[src/rtl/pe_pipelined.sv]
// Two-stage pipelined processing element: S1 holds the accepted beat, S2 holds the result.
// DOT beats accumulate into acc and emit a single result on the beat marked in_last.
module pe_pipelined #(
  parameter int WIDTH      = 32,
  parameter int OPCODE_LEN = 4
) (
  input  logic                  clk,
  input  logic                  rst,
  input  logic                  in_valid,
  output logic                  in_ready,
  input  logic [OPCODE_LEN-1:0] opcode,
  input  logic [WIDTH-1:0]      a,
  input  logic [WIDTH-1:0]      b,
  input  logic                  in_last,
  output logic                  out_valid,
  input  logic                  out_ready,
  output logic [WIDTH-1:0]      out,
  output logic                  halted
);

  localparam logic [OPCODE_LEN-1:0] OP_ADD  = OPCODE_LEN'(3);
  localparam logic [OPCODE_LEN-1:0] OP_SUB  = OPCODE_LEN'(4);
  localparam logic [OPCODE_LEN-1:0] OP_MUL  = OPCODE_LEN'(5);
  localparam logic [OPCODE_LEN-1:0] OP_DOT  = OPCODE_LEN'(6);
  localparam logic [OPCODE_LEN-1:0] OP_STOP = OPCODE_LEN'(10);

  logic                  r_s1_valid;
  logic [OPCODE_LEN-1:0] r_s1_op;
  logic [WIDTH-1:0]      r_s1_a;
  logic [WIDTH-1:0]      r_s1_b;
  logic                  r_s1_last;
  logic [WIDTH-1:0]      r_acc;
  logic [WIDTH-1:0]      r_out;
  logic                  r_out_valid;
  logic                  r_halted;

  logic                  w_advance;
  logic                  w_accept;
  logic                  w_stop_accept;
  logic                  w_s1_dot;
  logic [WIDTH-1:0]      w_product;
  logic [WIDTH-1:0]      w_result;
  logic                  w_produces;

  assign w_advance     = !r_out_valid || out_ready;
  assign in_ready      = w_advance && !r_halted;
  assign w_accept      = in_valid && in_ready;
  assign w_stop_accept = w_accept && (opcode == OP_STOP);
  assign w_s1_dot      = r_s1_valid && (r_s1_op == OP_DOT);
  assign w_product     = r_s1_a * r_s1_b;

  assign out_valid = r_out_valid;
  assign out       = r_out;
  assign halted    = r_halted;

  // Non-producing opcodes leave w_result at zero so out reads 0 while idle.
  always_comb begin
    w_result   = '0;
    w_produces = 1'b0;
    if (r_s1_valid) begin
      case (r_s1_op)
        OP_ADD: begin
          w_result   = r_s1_a + r_s1_b;
          w_produces = 1'b1;
        end
        OP_SUB: begin
          w_result   = r_s1_a - r_s1_b;
          w_produces = 1'b1;
        end
        OP_MUL: begin
          w_result   = w_product;
          w_produces = 1'b1;
        end
        OP_DOT: begin
          if (r_s1_last) begin
            w_result   = r_acc + w_product;
            w_produces = 1'b1;
          end
        end
        default: begin
          w_result   = '0;
          w_produces = 1'b0;
        end
      endcase
    end
  end

  always_ff @(posedge clk or posedge rst) begin
    if (rst) begin
      r_s1_valid  <= 1'b0;
      r_s1_op     <= '0;
      r_s1_a      <= '0;
      r_s1_b      <= '0;
      r_s1_last   <= 1'b0;
      r_out_valid <= 1'b0;
      r_out       <= '0;
    end else if (w_advance) begin
      r_s1_valid  <= w_accept;
      if (w_accept) begin
        r_s1_op   <= opcode;
        r_s1_a    <= a;
        r_s1_b    <= b;
        r_s1_last <= in_last;
      end
      r_out_valid <= w_produces;
      r_out       <= w_result;
    end
  end

  // STOP clears acc even if a DOT beat is leaving S1 in the same cycle; nothing can follow it.
  always_ff @(posedge clk or posedge rst) begin
    if (rst) begin
      r_acc    <= '0;
      r_halted <= 1'b0;
    end else begin
      if (w_stop_accept) begin
        r_halted <= 1'b1;
        r_acc    <= '0;
      end else if (w_advance && w_s1_dot) begin
        r_acc <= r_s1_last ? '0 : (r_acc + w_product);
      end
    end
  end

endmodule
[config.mk]
export PLATFORM = asap7
export DESIGN_NAME = pe_pipelined
export DESIGN_NICKNAME = d
export VERILOG_FILES = /design/src/rtl/pe_pipelined.sv
export SDC_FILE = /design/constraint.sdc
export NUM_CORES = 2
export LEC_CHECK = 0
export BUFFER_PORTS_ARGS = -buffer_cell BUFx3_ASAP7_75t_R
export CAP_MARGIN = 0
export CORE_ASPECT_RATIO = 1.4
export CORE_MARGIN = 2.5
export CORE_UTILIZATION = 35
export CORNER = TC
export DETAILED_ROUTE_END_ITERATION = 8
export PLACE_DENSITY = 0.56
export SLEW_MARGIN = 10
export SYNTH_ARGS = -nofsm -noshare
export SYNTH_HDL_FRONTEND = slang
export SYNTH_SLANG_ARGS = --single-unit
[constraint.sdc]
# times in ps, capacitances in fF
create_clock -name clk -period 3190 [get_ports clk]
set_input_delay 0 -clock clk [delete_from_list [all_inputs] [get_ports clk]]
set_output_delay 0 -clock clk [all_outputs]
set_load 0.5 [all_outputs]
[asap7_excerpts/config.mk]
# Excerpt of asap7/config.mk
# The design's config.mk overrides what is set with ?=.
export DONT_USE_CELLS          = *x1p*_ASAP7* *xp*_ASAP7*
export DONT_USE_CELLS          += SDF* ICG*
export MIN_ROUTING_LAYER       ?= M2
export MIN_CLK_ROUTING_LAYER   ?= M4
export MAX_ROUTING_LAYER       ?= M7
[asap7_excerpts/tech.lef]
# Excerpt of asap7/lef/asap7_tech_1x_201209.lef
LAYER M2
  TYPE ROUTING ;
  DIRECTION HORIZONTAL ;
  WIDTH 0.018 ;
  PITCH 0.045 0.036 ;
END M2
LAYER M3
  TYPE ROUTING ;
  DIRECTION VERTICAL ;
  PITCH 0.036 ;
  WIDTH 0.018 ;
END M3
LAYER M4
  TYPE ROUTING ;
  DIRECTION HORIZONTAL ;
  PITCH 0.048 ;
  WIDTH 0.024 ;
END M4
LAYER M5
  TYPE ROUTING ;
  DIRECTION VERTICAL ;
  PITCH 0.048 ;
  WIDTH 0.024 ;
END M5
LAYER M6
  TYPE ROUTING ;
  DIRECTION HORIZONTAL ;
  PITCH 0.064 ;
  WIDTH 0.032 ;
END M6
LAYER M7
  TYPE ROUTING ;
  DIRECTION VERTICAL ;
  PITCH 0.064 ;
  WIDTH 0.032 ;
  TYPE ROUTING ;
  DIRECTION VERTICAL ;
END M7
# Excerpt of asap7/lef/asap7sc7p5t_28_R_1x_220121a.lef
SITE asap7sc7p5t
  CLASS CORE ;
  SIZE 0.054 BY 0.270 ;
END asap7sc7p5t
[asap7_excerpts/setRC.tcl]
# Excerpt of asap7/setRC.tcl
# Resistance in kohm and capacitance in fF, per um of wire. Final timing uses extracted values instead.
set_layer_rc -layer M2 -resistance 4.62311E-02 -capacitance 1.84542E-01
set_layer_rc -layer M3 -resistance 3.63251E-02 -capacitance 1.53955E-01
set_layer_rc -layer M4 -resistance 2.03083E-02 -capacitance 1.89434E-01
set_layer_rc -layer M5 -resistance 1.93005E-02 -capacitance 1.71593E-01
set_layer_rc -layer M6 -resistance 1.18619E-02 -capacitance 1.76146E-01
set_layer_rc -layer M7 -resistance 1.25311E-02 -capacitance 1.47030E-01
set_wire_rc -signal -resistance 3.23151E-02 -capacitance 1.73323E-01
set_wire_rc -clock -resistance 5.13971E-02 -capacitance 1.44549E-01
[asap7_excerpts/cells.lib]
/* Excerpt of the cell library that the flow read, with its values unchanged. It holds, for a
   selection of cell families, the type with the most total area after synthesis. Some cells of the
   worst setup path after synthesis are included. Some of that path's arcs have their delay table,
   in full. Of an arc's conditions, only those that set its delay on the path are kept. Units and
   nominal conditions, the same in each file, are given once. Everything else is left out. */
/* asap7/lib/NLDM/asap7sc7p5t_INVBUF_RVT_TT_nldm_220122.lib.gz */
library (asap7sc7p5t_INVBUF_RVT_TT_nldm_211120) {
  delay_model : table_lookup;
  capacitive_load_unit (1,ff);
  leakage_power_unit : "1pW";
  time_unit : "1ps";
  voltage_unit : "1V";
  nom_temperature : 25;
  nom_voltage : 0.7;
  operating_conditions (PVT_0P7V_25C) {
    process : 1;
    temperature : 25;
    voltage : 0.7;
  }
  lu_table_template (delay_template_7x7_x1) {
    variable_1 : input_net_transition;
    variable_2 : total_output_net_capacitance;
  }
  cell (BUFx2_ASAP7_75t_R) {
    area : 0.0729;
    pin (Y) {
      direction : output;
      function : "A";
      timing () {
        related_pin : "A";
        timing_sense : positive_unate;
        timing_type : combinational;
        cell_rise (delay_template_7x7_x1) {
          index_1 ("5, 10, 20, 40, 80, 160, 320");
          index_2 ("1.44, 2.88, 5.76, 11.52, 23.04, 46.08, 92.16");
          values ( \
            "17.1391, 20.4947, 26.5415, 38.1179, 60.9729, 106.576, 197.685", \
            "18.9382, 22.2233, 28.3809, 39.8884, 62.7182, 108.327, 199.436", \
            "22.2077, 25.515, 31.5351, 43.0399, 65.9169, 111.526, 202.637", \
            "27.6291, 31.04, 37.1229, 48.6769, 71.4952, 117.088, 208.215", \
            "34.9755, 38.488, 44.615, 56.2311, 79.1033, 124.755, 215.846", \
            "44.65, 48.4698, 54.6971, 66.3408, 89.2373, 135.164, 226.117", \
            "56.8816, 61.3067, 67.9985, 79.7046, 102.412, 148.057, 239.265" \
          );
        }
      }
    }
    pin (A) {
      direction : input;
      capacitance : 0.534279;
    }
  }
}
/* asap7/lib/NLDM/asap7sc7p5t_OA_RVT_TT_nldm_211120.lib.gz */
library (asap7sc7p5t_OA_RVT_TT_nldm_211120) {
  lu_table_template (delay_template_7x7_x1) {
    variable_1 : input_net_transition;
    variable_2 : total_output_net_capacitance;
  }
  cell (OA222x2_ASAP7_75t_R) {
    area : 0.17496;
    pin (Y) {
      direction : output;
      function : "(A1 * B1 * C1) + (A1 * B1 * C2) + (A1 * B2 * C1) + (A1 * B2 * C2) + (A2 * B1 * C1) + (A2 * B1 * C2) + (A2 * B2 * C1) + (A2 * B2 * C2)";
      timing () {
        related_pin : "B2";
        timing_sense : positive_unate;
        timing_type : combinational;
        when : "(A1 * A2 * !B1 * !C1 * C2)";
        cell_fall (delay_template_7x7_x1) {
          index_1 ("5, 10, 20, 40, 80, 160, 320");
          index_2 ("1.44, 2.88, 5.76, 11.52, 23.04, 46.08, 92.16");
          values ( \
            "29.9759, 33.8706, 40.1195, 50.7099, 70.0767, 107.735, 182.687", \
            "31.3051, 35.1999, 41.4374, 52.0221, 71.409, 109.067, 184.019", \
            "33.8584, 37.7489, 43.9856, 54.5917, 73.9639, 111.625, 186.579", \
            "38.9382, 42.8318, 49.0891, 59.6981, 79.071, 116.732, 191.69", \
            "47.2166, 51.2878, 57.7419, 68.4701, 87.9533, 125.632, 200.6", \
            "59.3791, 63.7479, 70.5678, 81.6767, 101.366, 139.148, 214.088", \
            "76.2883, 81.183, 88.5882, 100.221, 120.273, 158.21, 233.307" \
          );
        }
      }
    }
    pin (A1) {
      direction : input;
      capacitance : 0.589071;
    }
    pin (A2) {
      direction : input;
      capacitance : 0.54543;
    }
    pin (B1) {
      direction : input;
      capacitance : 0.544597;
    }
    pin (B2) {
      direction : input;
      capacitance : 0.498912;
    }
    pin (C1) {
      direction : input;
      capacitance : 0.548482;
    }
    pin (C2) {
      direction : input;
      capacitance : 0.515187;
    }
  }
}
/* asap7/lib/NLDM/asap7sc7p5t_SEQ_RVT_TT_nldm_220123.lib */
library (asap7sc7p5t_SEQ_RVT_TT_nldm_220123) {
  cell (DFFASRHQNx1_ASAP7_75t_R) {
    area : 0.37908;
    leakage_power () {
      value : 288.555;
    }
    pin (QN) {
      direction : output;
      function : "IQN";
    }
    pin (CLK) {
      direction : input;
      capacitance : 0.462899;
    }
    pin (D) {
      direction : input;
      capacitance : 0.561679;
    }
    pin (RESETN) {
      direction : input;
      capacitance : 0.73979;
    }
    pin (SETN) {
      direction : input;
      capacitance : 1.07945;
    }
    ff (IQN,IQNN) {
      clear : "!SETN";
      clocked_on : "CLK";
      next_state : "!D";
      preset : "!RESETN";
    }
  }
}
/* asap7/lib/NLDM/asap7sc7p5t_SIMPLE_RVT_TT_nldm_211120.lib.gz */
library (asap7sc7p5t_SIMPLE_RVT_TT_nldm_211120) {
  lu_table_template (delay_template_7x7_x1) {
    variable_1 : input_net_transition;
    variable_2 : total_output_net_capacitance;
  }
  cell (FAx1_ASAP7_75t_R) {
    area : 0.20412;
    leakage_power () {
      value : 212.189;
    }
    pin (CON) {
      direction : output;
      function : "(!A * !B) + (!A * !CI) + (!B * !CI)";
    }
    pin (SN) {
      direction : output;
      function : "(A * B * !CI) + (A * !B * CI) + (!A * B * CI) + (!A * !B * !CI)";
    }
    pin (A) {
      direction : input;
      capacitance : 1.82696;
    }
    pin (B) {
      direction : input;
      capacitance : 1.99671;
    }
    pin (CI) {
      direction : input;
      capacitance : 1.49446;
    }
  }
  cell (NOR2x1_ASAP7_75t_R) {
    area : 0.08748;
    leakage_power () {
      value : 82.0628;
    }
    pin (Y) {
      direction : output;
      function : "(!A * !B)";
    }
    pin (A) {
      direction : input;
      capacitance : 1.00136;
    }
    pin (B) {
      direction : input;
      capacitance : 1.01718;
    }
  }
  cell (XOR2x2_ASAP7_75t_R) {
    area : 0.16038;
    pin (Y) {
      direction : output;
      function : "(A * !B) + (!A * B)";
      timing () {
        related_pin : "A";
        timing_sense : negative_unate;
        timing_type : combinational;
        when : "B";
        cell_rise (delay_template_7x7_x1) {
          index_1 ("5, 10, 20, 40, 80, 160, 320");
          index_2 ("1.44, 2.88, 5.76, 11.52, 23.04, 46.08, 92.16");
          values ( \
            "32.1664, 35.9781, 42.4961, 54.3811, 77.389, 123.055, 214.219", \
            "33.7981, 37.603, 44.1245, 56.008, 79.0165, 124.686, 215.851", \
            "37.0541, 40.8184, 47.3287, 59.2474, 82.2672, 127.932, 219.091", \
            "42.2355, 46.0374, 52.5525, 64.4496, 87.4534, 133.127, 224.293", \
            "49.7168, 53.4988, 60.0022, 71.8853, 94.9062, 140.581, 231.742", \
            "60.4818, 64.2792, 70.7983, 82.6947, 105.759, 151.316, 242.581", \
            "75.8531, 79.6903, 86.2592, 98.2232, 121.258, 166.924, 257.978" \
          );
        }
      }
    }
    pin (A) {
      direction : input;
      capacitance : 0.920837;
    }
    pin (B) {
      direction : input;
      capacitance : 0.972031;
    }
  }
}
=== After elaboration in Yosys (flattened, before gate mapping) ===
Index checks and enable logic that the tools add are counted.

* Reductions and logical operators: 11
* Eq/ne operators: 5
* Multipliers: 1
* Add/subtract/negate cells: 3
* Multiplexer cells: 9

{| class="wikitable"
|+ Operator list
! operator !! count
|-
| 32-bit two-way mux || 5
|-
| 32-bit one-hot mux with 4 select lines || 1
|-
| 32-bit adder || 2
|-
| 32-bit by 32-bit multiplier with 32-bit output || 1
|-
| 32-bit subtractor || 1
|-
| 4-bit by 3-bit equality test with 1-bit output, second input constant || 3
|-
| 1-bit logical AND || 5
|-
| 4-bit by 2-bit equality test with 1-bit output, second input constant || 1
|-
| 4-bit equality test, second input constant || 1
|-
| 3-bit OR reduction || 1
|-
| 1-bit logical NOT || 2
|-
| 1-bit two-way mux || 2
|-
| 1-bit one-hot mux with 2 select lines || 1
|-
| 2-bit AND reduction || 1
|-
| 2-bit nonzero test || 1
|-
| 1-bit logical OR || 1
|}

* Bits of input ports: 73
* Output and inout bits: 35
* Word-level logic and storage cells: 38
* Register bits: 136

=== Depth between registers and ports, before layout ===
* Depth in word-level cells: 6
* Mapped depth: 38
* Gate-level depth less buffers: 32

=== Worst setup path before layout ===
Ideal clock, no wire load.

* Path type: reg-to-reg
* From: register r_s1_a[1]
* To: register r_out[27] (netlist: out[27])
* Path slack: 1898.9 ps
* Library setup time: 27.9 ps
* Period minus slack after synthesis: 1291.1 ps
* Data arrival time: 1263.1 ps
* Data required time: 3162.1 ps
* Path buffers: 5
* Stages on the path, launching flop included: 33
* Cells stage by stage: DFFASRHQNx1 > BUFx2 > BUFx2 > BUFx2 > BUFx2 > BUFx2 > NOR2x1 > FAx1 > INVx1 > FAx1 > XOR2x2 > FAx1 > XNOR2x2 > XOR2x2 > FAx1 > INVx1 > FAx1 > OA211x2 > AO21x1 > OR3x1 > AOI22x1 > XNOR2x2 > XNOR2x2 > OR5x1 > AND3x1 > OR4x1 > OA211x2 > OA221x2 > OR4x1 > AND2x2 > XNOR2x1 > OA222x2 > OAI22x1

* Cells in the longest elaborated chain, start to end: 5
* Elaborated cells on any way between the ends: 7
* Those cells by class: add/sub (3); mul (1); mux (3)

{| class="wikitable"
|+ RTL lines
! item !! line !! source
|-
| start: declaration || 29 || <nowiki>logic [WIDTH-1:0] r_s1_a;</nowiki>
|-
| start signal: assignment || 92 || <nowiki>r_s1_a <= '0;</nowiki>
|-
| start signal: assignment || 101 || <nowiki>r_s1_a <= a;</nowiki>
|-
| 32-bit by 32-bit multiplier with 32-bit output || 50 || <nowiki>assign w_product = r_s1_a * r_s1_b;</nowiki>
|-
| 32-bit adder || 76 || <nowiki>w_result = r_acc + w_product;</nowiki>
|-
| 32-bit two-way mux || 75 || <nowiki>if (r_s1_last) begin</nowiki>
|-
| 32-bit one-hot mux with 4 select lines (*) || 61 || <nowiki>case (r_s1_op)</nowiki>
|-
| 32-bit two-way mux (*) || 60 || <nowiki>if (r_s1_valid) begin</nowiki>
|-
| end signal: assignment || 106 || <nowiki>r_out <= w_result;</nowiki>
|-
| end: declaration || 33 || <nowiki>logic [WIDTH-1:0] r_out;</nowiki>
|}

Every way passes the cells marked *; elsewhere a longest branch is shown, timed or not.
A chain may end at the register's enable or synchronous reset.

=== Final worst setup path ===
Same ends and word-level chain as after synthesis.

=== Cells and area after synthesis, for the excerpt's cell types ===
{| class="wikitable"
|+ Instances and area
! cell !! count !! area of all instances (um2)
|-
| FAx1 || 406 || 82.873
|-
| DFFASRHQNx1 || 136 || 51.555
|-
| NOR2x1 || 559 || 48.901
|-
| XOR2x2 || 91 || 14.595
|-
| BUFx2 || 195 || 14.216
|-
| OA222x2 || 21 || 3.674
|-
| other types (45) || 1956 || 175.733
|-
| total || 3364 || 391.546
|}

=== Cell delays on the worst setup path before layout ===
Ideal clock, no wire load.

* Path type: reg-to-reg
* Clock arrival at the launching flip-flop: 0.0 ps

{| class="wikitable"
|+ Arc by arc
! cell !! timing arc !! edge in and out !! input slew (ps) !! fanout !! load (fF) !! arc delay (ps) !! arrival at the output (ps)
|-
| DFFASRHQNx1 || CLK to QN || rise to rise || 0.0 || 4 || 3.07 || 64.2 || 64.2
|-
| BUFx2 || A to Y || rise to rise || 40.9 || 10 || 8.00 || 41.8 || 106.0
|-
| BUFx2 || A to Y || rise to rise || 39.0 || 10 || 7.80 || 40.9 || 146.9
|-
| BUFx2 || A to Y || rise to rise || 38.1 || 10 || 6.77 || 38.6 || 185.6
|-
| BUFx2 || A to Y || rise to rise || 33.7 || 10 || 7.79 || 39.4 || 225.0
|-
| BUFx2 || A to Y || rise to rise || 38.0 || 10 || 9.23 || 43.5 || 268.5
|-
| NOR2x1 || B to Y || rise to fall || 44.2 || 1 || 1.49 || 20.5 || 289.0
|-
| FAx1 || CI to CON || fall to rise || 23.5 || 1 || 0.62 || 23.4 || 312.4
|-
| INVx1 || A to Y || rise to fall || 35.1 || 1 || 1.49 || 17.0 || 329.4
|-
| FAx1 || CI to SN || fall to fall || 18.5 || 2 || 1.92 || 63.5 || 392.8
|-
| XOR2x2 || A to Y || fall to rise || 47.0 || 1 || 2.00 || 45.0 || 437.9
|-
| FAx1 || B to SN || rise to rise || 15.9 || 2 || 1.93 || 58.4 || 496.3
|-
| (+9 left out) || n/a || n/a || n/a || n/a || n/a || n/a || n/a
|-
| XNOR2x2 || B to Y || rise to fall || 31.8 || 4 || 2.43 || 43.0 || 915.6
|-
| XNOR2x2 || B to Y || fall to fall || 15.4 || 4 || 2.53 || 31.4 || 947.1
|-
| OR5x1 || E to Y || fall to fall || 16.0 || 1 || 0.54 || 46.5 || 993.6
|-
| AND3x1 || B to Y || fall to fall || 14.8 || 1 || 0.57 || 17.4 || 1011.0
|-
| OR4x1 || D to Y || fall to fall || 7.4 || 2 || 1.51 || 41.5 || 1052.5
|-
| OA211x2 || A2 to Y || fall to fall || 19.6 || 3 || 2.46 || 38.5 || 1091.0
|-
| OA221x2 || B2 to Y || fall to fall || 19.1 || 3 || 2.02 || 37.5 || 1128.5
|-
| OR4x1 || C to Y || fall to fall || 15.7 || 2 || 1.29 || 41.4 || 1169.9
|-
| AND2x2 || A to Y || fall to fall || 18.1 || 1 || 1.52 || 24.9 || 1194.8
|-
| XNOR2x1 || A to Y || fall to fall || 10.3 || 2 || 1.61 || 22.2 || 1217.0
|-
| OA222x2 || B2 to Y || fall to fall || 17.2 || 1 || 1.11 || 32.2 || 1249.3
|-
| OAI22x1 || B2 to Y || fall to rise || 12.6 || 1 || 0.56 || 13.9 || 1263.1
|}

* Data arrival time: 1263.1 ps
* Data required time: 3162.1 ps
* Path slack: 1898.9 ps

==> impl_results.md <==
* Port Buffers at between 100 and 150
* Num CTS Buffers at 17
* Cell taking the most area after synthesis: FAx1
* Xor/xnor share of the synthesized area at 0.141
* Global-route wire length before repair at approximately 15000 µm
* Root buf cell: BUFx8
* Flops & latches, synth at between 100 and 150
* Clk_skew at between 15 and 20 ps
* Crit path time final at approximately 1400 ps
* WS Path Type: reg -> reg
* Post-synthesis compound-gate area fraction at 0.138
* Setup TNS at 0 ps
* Max IR drop VDD at 0.437 mV
* Synth unique cells at 51
* Syn Area/Cell at between 0.1 and 0.15 µm²
* Via count at 28500
* GRT Total Usage at 0.0822
* RSZ-0062 raised after global routing: no
* Share of layout cells above drive strength 1 at 0.353
* Worst reg2reg setup slack at approximately 1800 ps
* Die width at around 33 µm
* Hold depth at 6
* Synth top area share at 0.212
* Critical Path End Type: register
* WP depth at 29
* Die H at roughly 45 µm
* Fraction of the mapped netlist area in adder cells at 0.235
* CTS sink cnt at roughly 140
* Slowest stage delay, CP at about 180 ps
* CP Max Fanout at 37
* Worst R2R Path Depth at 29
* TritonRoute pass-1 iters at 4
* NumNets Final at ~4300
* # DRC at 0
* Core region area at roughly 1100 µm²
* Antenna cell count at 0
* Setup violations, final at 0
* Hold Crit Class: in -> reg
* Synthesized cell area at 392 µm²
* Dpl hpwl at around 7600 µm
* Clock transition at path regs at 14 ps
* Critical path's top delay family: adder cells
* Fmax at between 700 and 800 MHz
* Vias per cell at approximately 6.8
* Initial Util at 0.355
* Largest net degree at the start of global routing at 91
* Post-synthesis cell count at ~3400
* Synth area leaders: FAx1, DFFASRHQNx1, NOR2x1, XNOR2x2, INVx1
* Crit start category: register
* Antenna-violating nets left at 0
* Tcrit/Tclk final at 0.444
* H-tree depth at 4
* PwrDens at approximately 270 nW/µm²
* Main synth FF type: DFFASRHQNx1
* Asr flop ratio synth at 1.00
* Syn. warnings at 1
* Slowest CP cell: FAx1
* Vias in the first global route at between 20000 and 30000
* Routed Wire Length at about 10000 µm
* Crit path DAT at 1473 ps
* Seq/Total Area, Yosys at 0.132
* Max-cap viol count at 0
* Clk buf depth at 2
* Avg WL per Cell at roughly 2.4 µm
* Max-slew violation count at 0
* Simple-Gate Fraction of Synth Area at 0.231
* Grt total ovfl at 0
* Tightest Pin Transition at roughly 250 ps
* Final hold viol count at 0
* Post-CTS setup buffers at 0
* Insertion delay to the later sink of the worst-skew pair at about 95 ps
* P&R area growth vs syn at 12.6%
* Hold_ws at between 6 and 7 ps
* Placer Congestion at approximately 0.58
* Data required, critical path at 3248 ps
* Row count at around 150
* Status: finished clean
* CP bufs+invs at 3
* Largest family of logic cells by synthesized area: adder cells
* Filler cell count at 5867
* CTS tree: built
* Rel. slew slack at 0.222
* Ports at between 100 and 150
* Initial DRC Count at between 600 and 700
* Die ar. at between 1000 and 1500 µm²
* Leak at approximately 480 nW
-- placed cells by master, fill, tap and decap left out, drive strengths merged, types with 28 or more instances in the layout --
master,Yosys,final
AND2,76,76
AND3,39,39
AO21,100,100
BUF,204,543
DFFASRHQN,136,136
FA,406,406
INV,749,757
MAJ,71,71
NAND2,95,95
NOR2,560,560
OA21,135,135
OA211,28,28
OAI22,57,57
OR2,102,102
OR3,64,64
OR4,28,28
TIEHI,1,136
XNOR2,251,251
XOR2,93,93
-- state kept, by name, summed over array words and instances, names as in the netlist --
name / count
out_valid: 1
r_s1_valid: 1
r_s1_b: 32
r_s1_last: 1
out: 32
r_acc: 32
halted: 1
r_s1_op: 4
r_s1_a: 32
-- cells in the mapped netlist, types with 10 or more instances --
cell and n:
AO221x1 10, OA222x2 21, BUFx2 195, AO22x1 11
XNOR2x2 242, OR2x2 102, OAI21x1 23, MAJx2 71
FAx1 406, AND2x2 76, NOR2x1 559, OR4x1 27
OA21x2 135, XOR2x2 91, NAND2x1 95, AND3x1 37
INVx1 748, AND4x1 10, OA22x2 10, OR3x1 64
OA211x2 28, AOI21x1 12, AO21x1 100, DFFASRHQNx1 136
OAI22x1 57
-- cell type report --
| type | count | area (µm²) | share of cell area |
|---|---|---|---|
| multi-input cells | 2274 | 292 | 0.662 |
| flip-flops and latches | 136 | 51.6 | 0.117 |
| repair buffers | 521 | 40.5 | 0.0918 |
| inverters | 749 | 32.8 | 0.0744 |
| well taps | 363 | 10.6 | 0.0240 |
| clock buffers | 22 | 6.30 | 0.0143 |
| tie cells | 136 | 5.95 | 0.0135 |
| clock inverters | 10 | 1.39 | 0.00314 |
-- kinds of logic (layout without fill, tap and decap cells) --
logic type | after synthesis | count (layout)
flip-flops | 136 | 136
other | 1 | 136
AND/OR/NAND/NOR | 1003 | 1003
AO/OA/AOI/OAI | 450 | 450
adder cells (fa/ha/maj) | 477 | 477
XOR/XNOR | 344 | 344
buffers and inverters | 953 | 1302
-- worst paths after layout --
kind	from	to
setup / recovery	r_s1_a[1]	out[27]
hold / removal	b[25]	r_s1_b[25]
setup reg to reg	r_s1_a[1]	out[27]
hold reg to reg	out[22]	out[22]
max in group asynchronous	rst	r_s1_a[28]
min in group asynchronous	rst	r_acc[1]
-- report_power, final --
group,switching [W],internal [W]
sequential,0.00000000000000000000161,0.0000364
combinational,0.00000438,0.00000612
clock,0.0000275,0.0000435
total,0.0000318,0.0000860
-- worst register-to-register path: cells and delay by family (launching register included) --
family,cells,stage delay [ps]
XOR/XNOR,5,168
AO/OA/AOI/OAI,8,252
flip-flops,1,108
buffers and inverters,3,115
AND/OR/NAND/NOR,8,255
adder cells (fa/ha/maj),5,479
-- stage by stage --
| step | utilization | instance area [µm²] | power, W | worst slack (ps) | std cells |
|---|---|---|---|---|---|
| after floorplan | - | 397 | 0.0000400 | 1899 | 3499 |
| after global placement | 0.368 | 406 | 0.0000423 | 1796 | 3812 |
| after detailed placement | 0.368 | 406 | 0.0000423 | 1786 | 3812 |
| after CTS | 0.400 | 441 | 0.000120 | 1777 | 4210 |
| after global routing | 0.400 | 441 | 0.000122 | 1715 | 4211 |
| final | 0.400 | 441 | 0.000118 | 1775 | 4211 |
-- per-layer routing --
layer	track usage	vias up	wire, µm
M1	-	10100	-
M2	0.183	17000	3710
M3	0.183	1311	5380
M4	0.0147	109	754
M5	0.0135	2	165
M6	0	0	0
M7	0	-	0
-- timing repair --
action,4_1_cts,5_1_grt
hold buffers,366,1
hold endpoints to repair,161,1
setup endpoints to repair,0,0
Power figures use the tool's default switching activity.
